**config.mk**
```make
export PLATFORM = ihp-sg13g2
export DESIGN_NAME = pc_fetch_unit
export DESIGN_NICKNAME = d
export VERILOG_FILES = /design/src/rtl/pc_fetch_unit.sv
export SDC_FILE = /design/constraint.sdc
export NUM_CORES = 1
export LEC_CHECK = 0
export BUFFER_PORTS_ARGS = -buffer_cell sg13g2_buf_2
export CAP_MARGIN = 20
export CORE_ASPECT_RATIO = 0.9
export CORE_MARGIN = 22
export CORE_UTILIZATION = 28
export CTS_CLUSTER_SIZE = 5
export DETAILED_ROUTE_END_ITERATION = 8
export HOLD_SLACK_MARGIN = 0.12
export PLACE_DENSITY_LB_ADDON = 0.15
export RECOVER_POWER = 25
export SLEW_MARGIN = 20
export SYNTH_ARGS = -nofsm -noshare
export SYNTH_HDL_FRONTEND = slang
export SYNTH_SLANG_ARGS = --single-unit
```
**constraint.sdc**
```tcl
create_clock -name clk -period 1.91 [get_ports clk]
set_input_delay 0.0955 -clock clk [delete_from_list [all_inputs] [get_ports clk]]
set_output_delay 0.0955 -clock clk [all_outputs]
set_load 0.01 [all_outputs]
```
**src/rtl/pc_fetch_unit.sv**
```systemverilog
// Two-state instruction fetch / PC sequencer: fetches one word, presents it to
// the decoder, then updates pc (sequential, jump, or Z/N-conditional branch).
//
//   state | meaning
//   ------+------------------------------------------------------------
//   FETCH | imem_req high at pc, waiting for imem_ack to load inst
//   EXEC  | inst valid to decoder; on stall=0 update pc, retire, refetch
module pc_fetch_unit (
    input  logic        clk,
    input  logic        rst,
    output logic        imem_req,
    output logic [15:0] imem_addr,
    input  logic        imem_ack,
    input  logic [15:0] imem_rdata,
    output logic [15:0] inst,
    output logic        inst_valid,
    input  logic        pl,
    input  logic        jb,
    input  logic        bc,
    input  logic        z_flag,
    input  logic        n_flag,
    input  logic [15:0] ra_data,
    input  logic        stall,
    output logic [15:0] pc,
    output logic [15:0] retired
);

    typedef enum logic {
        FETCH = 1'b0,
        EXEC  = 1'b1
    } state_t;

    state_t      state, state_nxt;
    logic [15:0] pc_nxt;
    logic [15:0] inst_nxt;
    logic [15:0] retired_nxt;
    logic [15:0] branch_ofs;
    logic        branch_cond;

    // 6-bit signed offset split across inst[8:6] and inst[2:0], relative to this pc
    assign branch_ofs  = {{10{inst[8]}}, inst[8:6], inst[2:0]};
    assign branch_cond = bc ? n_flag : z_flag;

    always_ff @(posedge clk) begin
        if (rst) begin
            state   <= FETCH;
            pc      <= 16'h0000;
            inst    <= 16'h0000;
            retired <= 16'h0000;
        end else begin
            state   <= state_nxt;
            pc      <= pc_nxt;
            inst    <= inst_nxt;
            retired <= retired_nxt;
        end
    end

    always_comb begin
        state_nxt   = state;
        pc_nxt      = pc;
        inst_nxt    = inst;
        retired_nxt = retired;
        imem_req    = 1'b0;
        inst_valid  = 1'b0;

        case (state)
            FETCH: begin
                imem_req = 1'b1;
                if (imem_ack) begin
                    inst_nxt  = imem_rdata;
                    state_nxt = EXEC;
                end
            end
            EXEC: begin
                inst_valid = 1'b1;
                if (!stall) begin
                    if (pl && jb)
                        pc_nxt = ra_data;
                    else if (pl && branch_cond)
                        pc_nxt = pc + branch_ofs;
                    else
                        pc_nxt = pc + 16'd1;
                    retired_nxt = retired + 16'd1;
                    state_nxt   = FETCH;
                end
            end
            default: state_nxt = FETCH;
        endcase
    end

    assign imem_addr = pc;

endmodule

```
==> results of run 1 <==
[registers in the layout (all words and copies together) (netlist names)]
signal and flops:
imem_addr 16, inst 16, retired 16, state 1
[synthesized netlist by cell type, types with 5 or more instances]
library cell   n
buf_8          9
nor3_1         6
a22oi_1       18
nor2_1        34
nand2b_1       9
nand2_1       66
xnor2_1        6
and4_1         5
a21oi_1       33
a21oi_2        6
nand3_1       13
nand3b_1       6
mux2_1        18
xor2_1        11
inv_1          7
dfrbpq_1      49
o21ai_1       16
buf_1         25
[worst min-delay path: cells and delay by family]
family	cells	cell delay, ns
AO/OA/AOI/OAI	2	0.13
buffers and inverters	1	0.07
[what timing repair did]
| action | CTS | global route |
|---|---|---|
| endpoints found under the hold margin | 20 | 0 |
| endpoints found under the setup margin | 0 | 6 |
| setup buffers | 0 | 2 |
| hold buffers | 20 | 0 |
[routing by layer]
metal	track usage, %	share of wire [%]	up-vias
Metal1	-	-	1664
Metal2	13.3	53	1370
Metal3	9.87	47	12
Metal4	0	0.14	0
Metal5	0	0	-
[cell type report]
cell class / count / area share (%)
multi-input cells: 283 / 38.6
clock inverters: 7 / 0.510
inverters: 7 / 0.510
clock buffers: 9 / 2.84
tie cells: 49 / 4.76
repair buffers: 168 / 20.7
flip-flops and latches: 49 / 32.1
[worst paths after layout]
kind,startpoint,endpoint,cells after the start
worst max register to register,imem_addr[0],imem_addr[7],9
worst min register to register,inst[11],inst[11],2
worst max-delay path,imem_addr[0],imem_addr[7],9
worst min-delay path,ra_data[4],imem_addr[4],3
[power by group]
group	switching [W]	internal, W
logic	0.000147	0.000130
registers	0.0000268	0.00144
clock network	0.000295	0.000359
total	0.000469	0.00193
[stage by stage]
stage / cell area (um^2) / hold WS [ns] / worst slack, ns
global route: 7470 / 0.136 / 0.0548
global placement: 6930 / 0.268 / 0.201
detailed placement: 6930 / 0.271 / 0.138
CTS: 7500 / 0.124 / 0.117
finish: 7470 / 0.139 / 0.193
floorplan: 6130 / 0.200 / 0.328
[logic make-up (layout without fill, tap and decap cells)]
kind of cell              count (synthesis)  count (layout)  share of synthesized area, %
and+or+nand+nor                         164             164                          24.3
AOI/OAI and AO/OA                        80              80                          14.2
DFF                                      49              49                          41.6
buffers and inverters                    46             191                          8.45
muxes                                    22              22                          7.04
xor gates and xnor gates                 17              17                          4.27
other                                     1              49                         0.126
==> impl_metrics.toml, run 1 <==
[run_status]
run_status = "finished, final reports clean"

[layout]
num-fill-cells = 1343
multi_input_area_um2 = 2880
mostFrequentLayoutCell = "buf_2"
final_cell_mix = "78 x buf_2, 70 x buf_1, 66 x nand2_1"
seqCellArea_um2 = 2400
nNetsFinal = 608
area_growth_pct = 29.3
fin_util_pct = 37.3
antenna_cells = 0
fin_cells = 572
drive_gt1_share_pct = 17.7

[setup_path]
path_delay_family = "compound AO/OA/AOI/OAI gates"
crit_fanout = 8
required_ns = 1.96
cp_num_buf_inv = 2
start_kind = "flip-flop"
critPathKind = "flip-flop to flip-flop"
cp.arrival_ns = 1.77
end_kind = "flip-flop"
r2r_setup_slack_ns = 0.19
slowest_stage = "and3_1"
cpPeakStageDelay_ns = 0.23
crit_chain = "buf_1 -> and3_1 -> a21oi_1 -> a221oi_1 -> a21oi_2 -> buf_1 -> o21ai_1 -> mux2_1 -> a21oi_1"

[floorplanning]
start_util_pct = 28.9
fp.dieW_um = 195
die-area_um2 = 35200
core_area_um2 = 20000
ios = 107
taps = 0
rows = 35
die_y_um = 180

[routing]
drt_iter0_drc = 84
first_pass_iters = 4
vias_per_cell = 5.33
avgRoutedWirePerCell_um = 25.6
vias = 3046
wirelength_um = 14600
metal3_length_um = 6850
final_antenna_net_count = 0
routed-wl-metal4_um = 20
wl_metal2_um = 7760
drc = 0

[clock_network]
path_clk_slew_ns = 0.03
numCtsBuffers = 9
cts_tree = "built"
numClockSinks = 49
cts_max_level = 3
clockBufferDepth = 2
clk_latency_ns = 0.18
cts_root_buf = "buf_8"
cts_resized = 0

[place]
port-buffer-count = 106
gp_congestion = 0.538
hpwlAfterDp_um = 11600
place_inst = 534

[global_routing]
antenna_found_initial = 0
grt_pass1_vias = 3370
overflow = 0
grt_use_total_pct = 5.70
grt_max_degree = 9
grt_pass1_wl_um = 22800

[synthesis]
netlist_area_um2 = 5780
ys_ff_latch = 49
ys_seq_area_share_pct = 41.6
yosys_warnings = 1
ys_types = 35
synthesis.instances = 379
synthTopCellsByArea = "dfrbpq_1 42%, nand2_1 8.3%, mux2_1 5.7%"
synth_top_cell_by_area = "dfrbpq_1"
ys.flop_type = "dfrbpq_1"
syn_avg_cell_area_um2 = 15.2
synth_top_area_share_pct = 41.6

[flow_run]
drv_cap = 0

[sta]
fin_setup_tns_ns = 0
skew_ns = 0.00440
hold_violations = 0
fmax_ghz = 0.583
drv_slew = 0
setup_viol = 0
final.period_utilization_pct = 89.9
worst_pin_slew_ns = 0.360
maxSlewHeadroom_pct = 85.6
min_period_ns = 1.72
grt_setup_unrepaired = "no"
drv_fanout = 0

[power_and_ir_drop]
power_density_nw_per_um2 = 321
p_total_w = 0.00240
ir_worst_vdd_v = 0.00507
p_leak_nw = 810

[worst_hold_path]
hold_path.class = "input port to flip-flop"
Note: power is estimated with default switching activity, not from simulation.
==> run 2, diff against run 1 <==
--- a/config.mk
+++ b/config.mk
@@ -7,6 +7,8 @@
 export LEC_CHECK = 0
 export BUFFER_PORTS_ARGS = -buffer_cell sg13g2_buf_2
 export CAP_MARGIN = 20
+export CELL_PAD_IN_SITES_DETAIL_PLACEMENT = 1
+export CELL_PAD_IN_SITES_GLOBAL_PLACEMENT = 2
 export CORE_ASPECT_RATIO = 0.9
 export CORE_MARGIN = 22
 export CORE_UTILIZATION = 28
==> impl_metrics.toml, run 2 (same netlist as run 1, synthesis figures left out) <==
[run_status]
run_status = "finished, final reports clean"

[setup_path]
crit_chain = "nand3_1 -> a221oi_1 -> nand3_1 -> a21oi_2 -> a21oi_2 -> buf_8 -> mux2_2 -> mux2_1 -> a21o_1"
critPathKind = "flip-flop to flip-flop"
crit_fanout = 8
start_kind = "flip-flop"
end_kind = "flip-flop"
r2r_setup_slack_ns = 0.17
cpPeakStageDelay_ns = 0.32
cp.arrival_ns = 1.80
required_ns = 1.97
slowest_stage = "a221oi_1"

[global_routing]
overflow = 0
grt_use_total_pct = 5.92
grt_max_degree = 9
antenna_found_initial = 0
grt_pass1_vias = 3412
grt_pass1_wl_um = 23600

[layout]
mostFrequentLayoutCell = "buf_2"
fin_util_pct = 37.4
antenna_cells = 0
multi_input_area_um2 = 2880
final_cell_mix = "78 x buf_2, 66 x nand2_1, 64 x buf_1"
area_growth_pct = 29.5
seqCellArea_um2 = 2400
num-fill-cells = 1482
nNetsFinal = 605
drive_gt1_share_pct = 18.3

[place]
gp_congestion = 0.541
hpwlAfterDp_um = 12200
place_ws_ns = 0.182
port-buffer-count = 106

[clock_network]
clk_latency_ns = 0.18
clockBufferDepth = 2
numCtsBuffers = 9
cts_post_setup_buffers_inserted = 0
path_clk_slew_ns = 0.03
cts_root_buf = "buf_8"
numClockSinks = 49
cts_max_level = 3
cts_tree = "built"

[floorplanning]
die-area_um2 = 35200
fp.dieW_um = 195
ios = 107
start_util_pct = 28.9
taps = 0
core_area_um2 = 20000
rows = 35
die_y_um = 180

[power_and_ir_drop]
p_sw_w = 0.000465
power_density_nw_per_um2 = 320
ir_worst_vdd_v = 0.00494
p_leak_nw = 770
pwr-share-clk_pct = 27.1
seqPwrFrac_pct = 61.2
p_int_w = 0.00193
combPwrFrac_pct = 11.7
swShare_pct = 19.4
p_total_w = 0.00239

[routing]
metal3_length_um = 7000
first_pass_iters = 4
avgRoutedWirePerCell_um = 26.7
vias_per_cell = 5.31
wirelength_um = 15200
routed-wl-metal4_um = 85
wl_metal2_um = 8110
drc = 0
final_antenna_net_count = 0
vias = 3020
drt_iter0_drc = 91

[sta]
fmax_ghz = 0.575
drv_fanout = 0
fin_hold_ws_ns = 0.141
maxSlewHeadroom_pct = 85.7
hold_violations = 0
final.period_utilization_pct = 91.0
fin_setup_tns_ns = 0
setup_viol = 0
fin_ws_ns = 0.172
drv_slew = 0
worst_pin_slew_ns = 0.358
grt_setup_unrepaired = "no"
skew_ns = 0.00419
min_period_ns = 1.74

[worst_hold_path]
hold_path.class = "input port to flip-flop"

[flow_run]
drv_cap = 0
-- run 2: changes by cell type in the layout (fill, tap and decap cells not counted) --
cell           delta
nor2b_2           +1
dlygate4sd3_1     +1
buf_1             -6
buf_4             +1
nor2b_1           -1
buf_8             +1
-- run 2: worst max-delay path, delay by kind of cell, from the launching register on --
family                 cells  cell delay (ns)
AOI/OAI and AO/OA          4             0.68
and+or+nand+nor            2             0.30
muxes                      2             0.29
DFF                        1             0.21
buffers and inverters      1             0.13
-- run 2: cell type report --
type	instances	share of cell area, %
Clock buffer	9	2.84
Clock inverter	7	0.509
Inverter	7	0.509
Multi-Input combinational cell	283	38.6
Sequential cell	49	32.1
Tie cell	49	4.75
Timing Repair Buffer	165	20.8
-- run 2: power by group through the flow --
stage	logic, W	clock network [W]	registers, W
5_1_grt	0.000316	0.000718	0.00147
6_report	0.000280	0.000649	0.00146
4_1_cts	0.000288	0.000674	0.00147
3_3_place_gp	0.000258	0	0.00148
3_5_place_dp	0.000261	0	0.00148
2_1_floorplan	0.000147	0	0.00148
-- run 2: metal layers --
| layer | part of all wire (%) | vias to the layer above | global-route usage (%) |
|---|---|---|---|
| Metal5 | 0 | - | 0 |
| Metal4 | 0.56 | 0 | 0.0500 |
| Metal3 | 46 | 16 | 9.94 |
| Metal2 | 53 | 1347 | 14.1 |
| Metal1 | - | 1657 | - |
-- run 2: metrics by stage --
stage	area, um^2	std cells
5_1_grt	7480	569
6_report	7480	569
3_5_place_dp	6940	532
3_3_place_gp	6940	532
2_1_floorplan	6130	427
4_1_cts	7530	569
-- run 2: path summary, 6_finish.rpt --
check / startpoint / end / cells past startpoint
worst max-delay path: imem_addr[0] / imem_addr[13] / 9
worst min-delay path: ra_data[4] / imem_addr[4] / 3
worst max register to register: imem_addr[0] / imem_addr[13] / 9
worst min register to register: inst[10] / inst[10] / 2
-- run 2: repair_timing --
action / CTS / global route
setup endpoints to repair: 0 / 1
hold endpoints to repair: 21 / 0
gates resized for setup: 0 / 1
hold buffers: 21 / 0
==> run 3, diff against run 2 <==
==> constraint.sdc (replaced) <==
create_clock -name clk -period 1.5 [get_ports clk]
set_input_delay 0.075 -clock clk [delete_from_list [all_inputs] [get_ports clk]]
set_output_delay 0.075 -clock clk [all_outputs]
set_load 0.01 [all_outputs]
==> impl_metrics.toml, run 3 (same netlist as run 1, synthesis figures left out) <==
[run_status]
run_status = "finished with violations"
violations = "negative setup slack"

[global_routing]
grt_pass1_wl_um = 24800
grt_use_total_pct = 6.13
overflow = 0
antenna_found_initial = 0
grt_max_degree = 9
grt_pass1_vias = 3506

[clock_network]
numClockSinks = 49
cts_max_level = 3
cts_tree = "built"
clockBufferDepth = 2
path_clk_slew_ns = 0.04
numCtsBuffers = 9
cts_root_buf = "buf_8"
clk_latency_ns = 0.18

[worst_hold_path]
hold_path.class = "input port to flip-flop"
whs_path_depth = 3

[setup_path]
cp_common_cell = "a21oi_2"
start_kind = "flip-flop"
critPathKind = "flip-flop to flip-flop"
cp-endpoint = "imem_addr[8]"
crit_fanout = 4
path_delay_family = "compound AO/OA/AOI/OAI gates"
cp_num_buf_inv = 2
cp.arrival_ns = 1.61
r2r_setup_slack_ns = -0.06
slowest_stage = "a221oi_1"
required_ns = 1.56
r2r_cells = 10
r2r_end = "imem_addr[8]"
cp.depth = 10
crit_chain = "buf_1 -> a21oi_2 -> a221oi_1 -> nand3_1 -> a21oi_2 -> a21oi_2 -> buf_8 -> o21ai_1 -> mux2_1 -> a21oi_2"
end_kind = "flip-flop"
startpoint = "inst[1]"
rr_startpoint = "inst[1]"
cpPeakStageDelay_ns = 0.23

[routing]
vias = 3193
avgRoutedWirePerCell_um = 26.0
vias_per_cell = 5.21
final_antenna_net_count = 0
drc = 0
first_pass_iters = 4
drt_iter0_drc = 117
wirelength_um = 16000

[floorplanning]
fp.dieW_um = 195
start_util_pct = 28.9
die_y_um = 180
taps = 0
die-area_um2 = 35200
rows = 35
core_area_um2 = 20000
ios = 107

[power_and_ir_drop]
p_leak_nw = 738
power_density_nw_per_um2 = 389
ir_worst_vdd_v = 0.0132

[sta]
final.period_utilization_pct = 104
fmax_ghz = 0.642
grt_setup_unrepaired = "yes"
maxSlewHeadroom_pct = 85.9
setup_viol = 11
min_period_ns = 1.56
drv_fanout = 0
worst_pin_slew_ns = 0.353
skew_ns = 0.00570
drv_slew = 0
hold_violations = 0
fin_ws_ns = -0.0571

[flow_run]
drv_cap = 0

[layout]
antenna_cells = 0
final_cell_mix = "95 x buf_1, 86 x buf_2, 65 x nand2_1"
area_growth_pct = 37.2
stdcell_area_um2 = 7920
num-fill-cells = 1495
mostFrequentLayoutCell = "buf_1"
drive_gt1_share_pct = 20.6
fin_util_pct = 39.6
nNetsFinal = 649

[place]
hpwlAfterDp_um = 12600
place_area_um2 = 7150
port-buffer-count = 106
gp_congestion = 0.531
## run 3: area by class of cell
class                           count  area, um^2  area share (%)
Tie cell                           49         356            4.49
Clock inverter                      7        38.1           0.481
Inverter                            7        38.1           0.481
Multi-Input combinational cell    283        2930            36.9
Sequential cell                    49        2410            30.4
Timing Repair Buffer              209        1940            24.5
Clock buffer                        9         212            2.68
## run 3: how the worst min path moves through the flow
stage                    endpoint           from
finish              imem_addr[11]    ra_data[11]
global route         imem_addr[3]     ra_data[3]
CTS                  imem_addr[3]     ra_data[3]
detailed placement        inst[4]  imem_rdata[4]
global placement          inst[5]  imem_rdata[5]
floorplan                 inst[0]  imem_rdata[0]
## run 3: what timing repair did
action                                 CTS  global route
gates cloned                             0             0
hold buffers                            26             0
setup endpoints to repair               11            15
endpoints found under the hold margin   26             0
pin swaps                                8            10
setup buffers                            6             8
gates resized for setup                  8             9
## run 3: metal layers
| metal | up-vias | track usage [%] | wire length (um) |
|---|---|---|---|
| Metal2 | 1419 | 15.0 | 8740 |
| Metal3 | 22 | 10.0 | 7110 |
| Metal5 | - | 0 | 0 |
| Metal4 | 0 | 0.0875 | 102 |
| Metal1 | 1752 | - | - |
## run 3: stage by stage
stage	setup TNS, ns	cells	setup slack (ns)	hold slack (ns)	total power [W]
CTS	-0.304	609	-0.0361	0.121	0.00311
global route	-1.39	613	-0.144	0.135	0.00322
floorplan	-0.0626	427	-0.0149	0.180	0.00208
detailed placement	-0.328	561	-0.0475	0.251	0.00223
finish	-0.479	613	-0.0571	0.135	0.00308
global placement	-0.00101	561	-0.00101	0.246	0.00222
## run 3: power breakdown
| part | internal (W) | total [W] | switching [W] |
|---|---|---|---|
| registers | 0.00183 | 0.00187 | 0.0000322 |
| clock network | 0.000456 | 0.000831 | 0.000374 |
| logic | 0.000183 | 0.000384 | 0.000201 |
## run 3: worst reg2reg max path: cells and delay by family, from the launching register on
| kind | cells | stage delay [ns] |
|---|---|---|
| AND/OR/NAND/NOR | 1 | 0.15 |
| buffers and inverters | 2 | 0.21 |
| flip-flops | 1 | 0.20 |
| AO/OA/AOI/OAI | 6 | 0.68 |
| multiplexers | 1 | 0.20 |
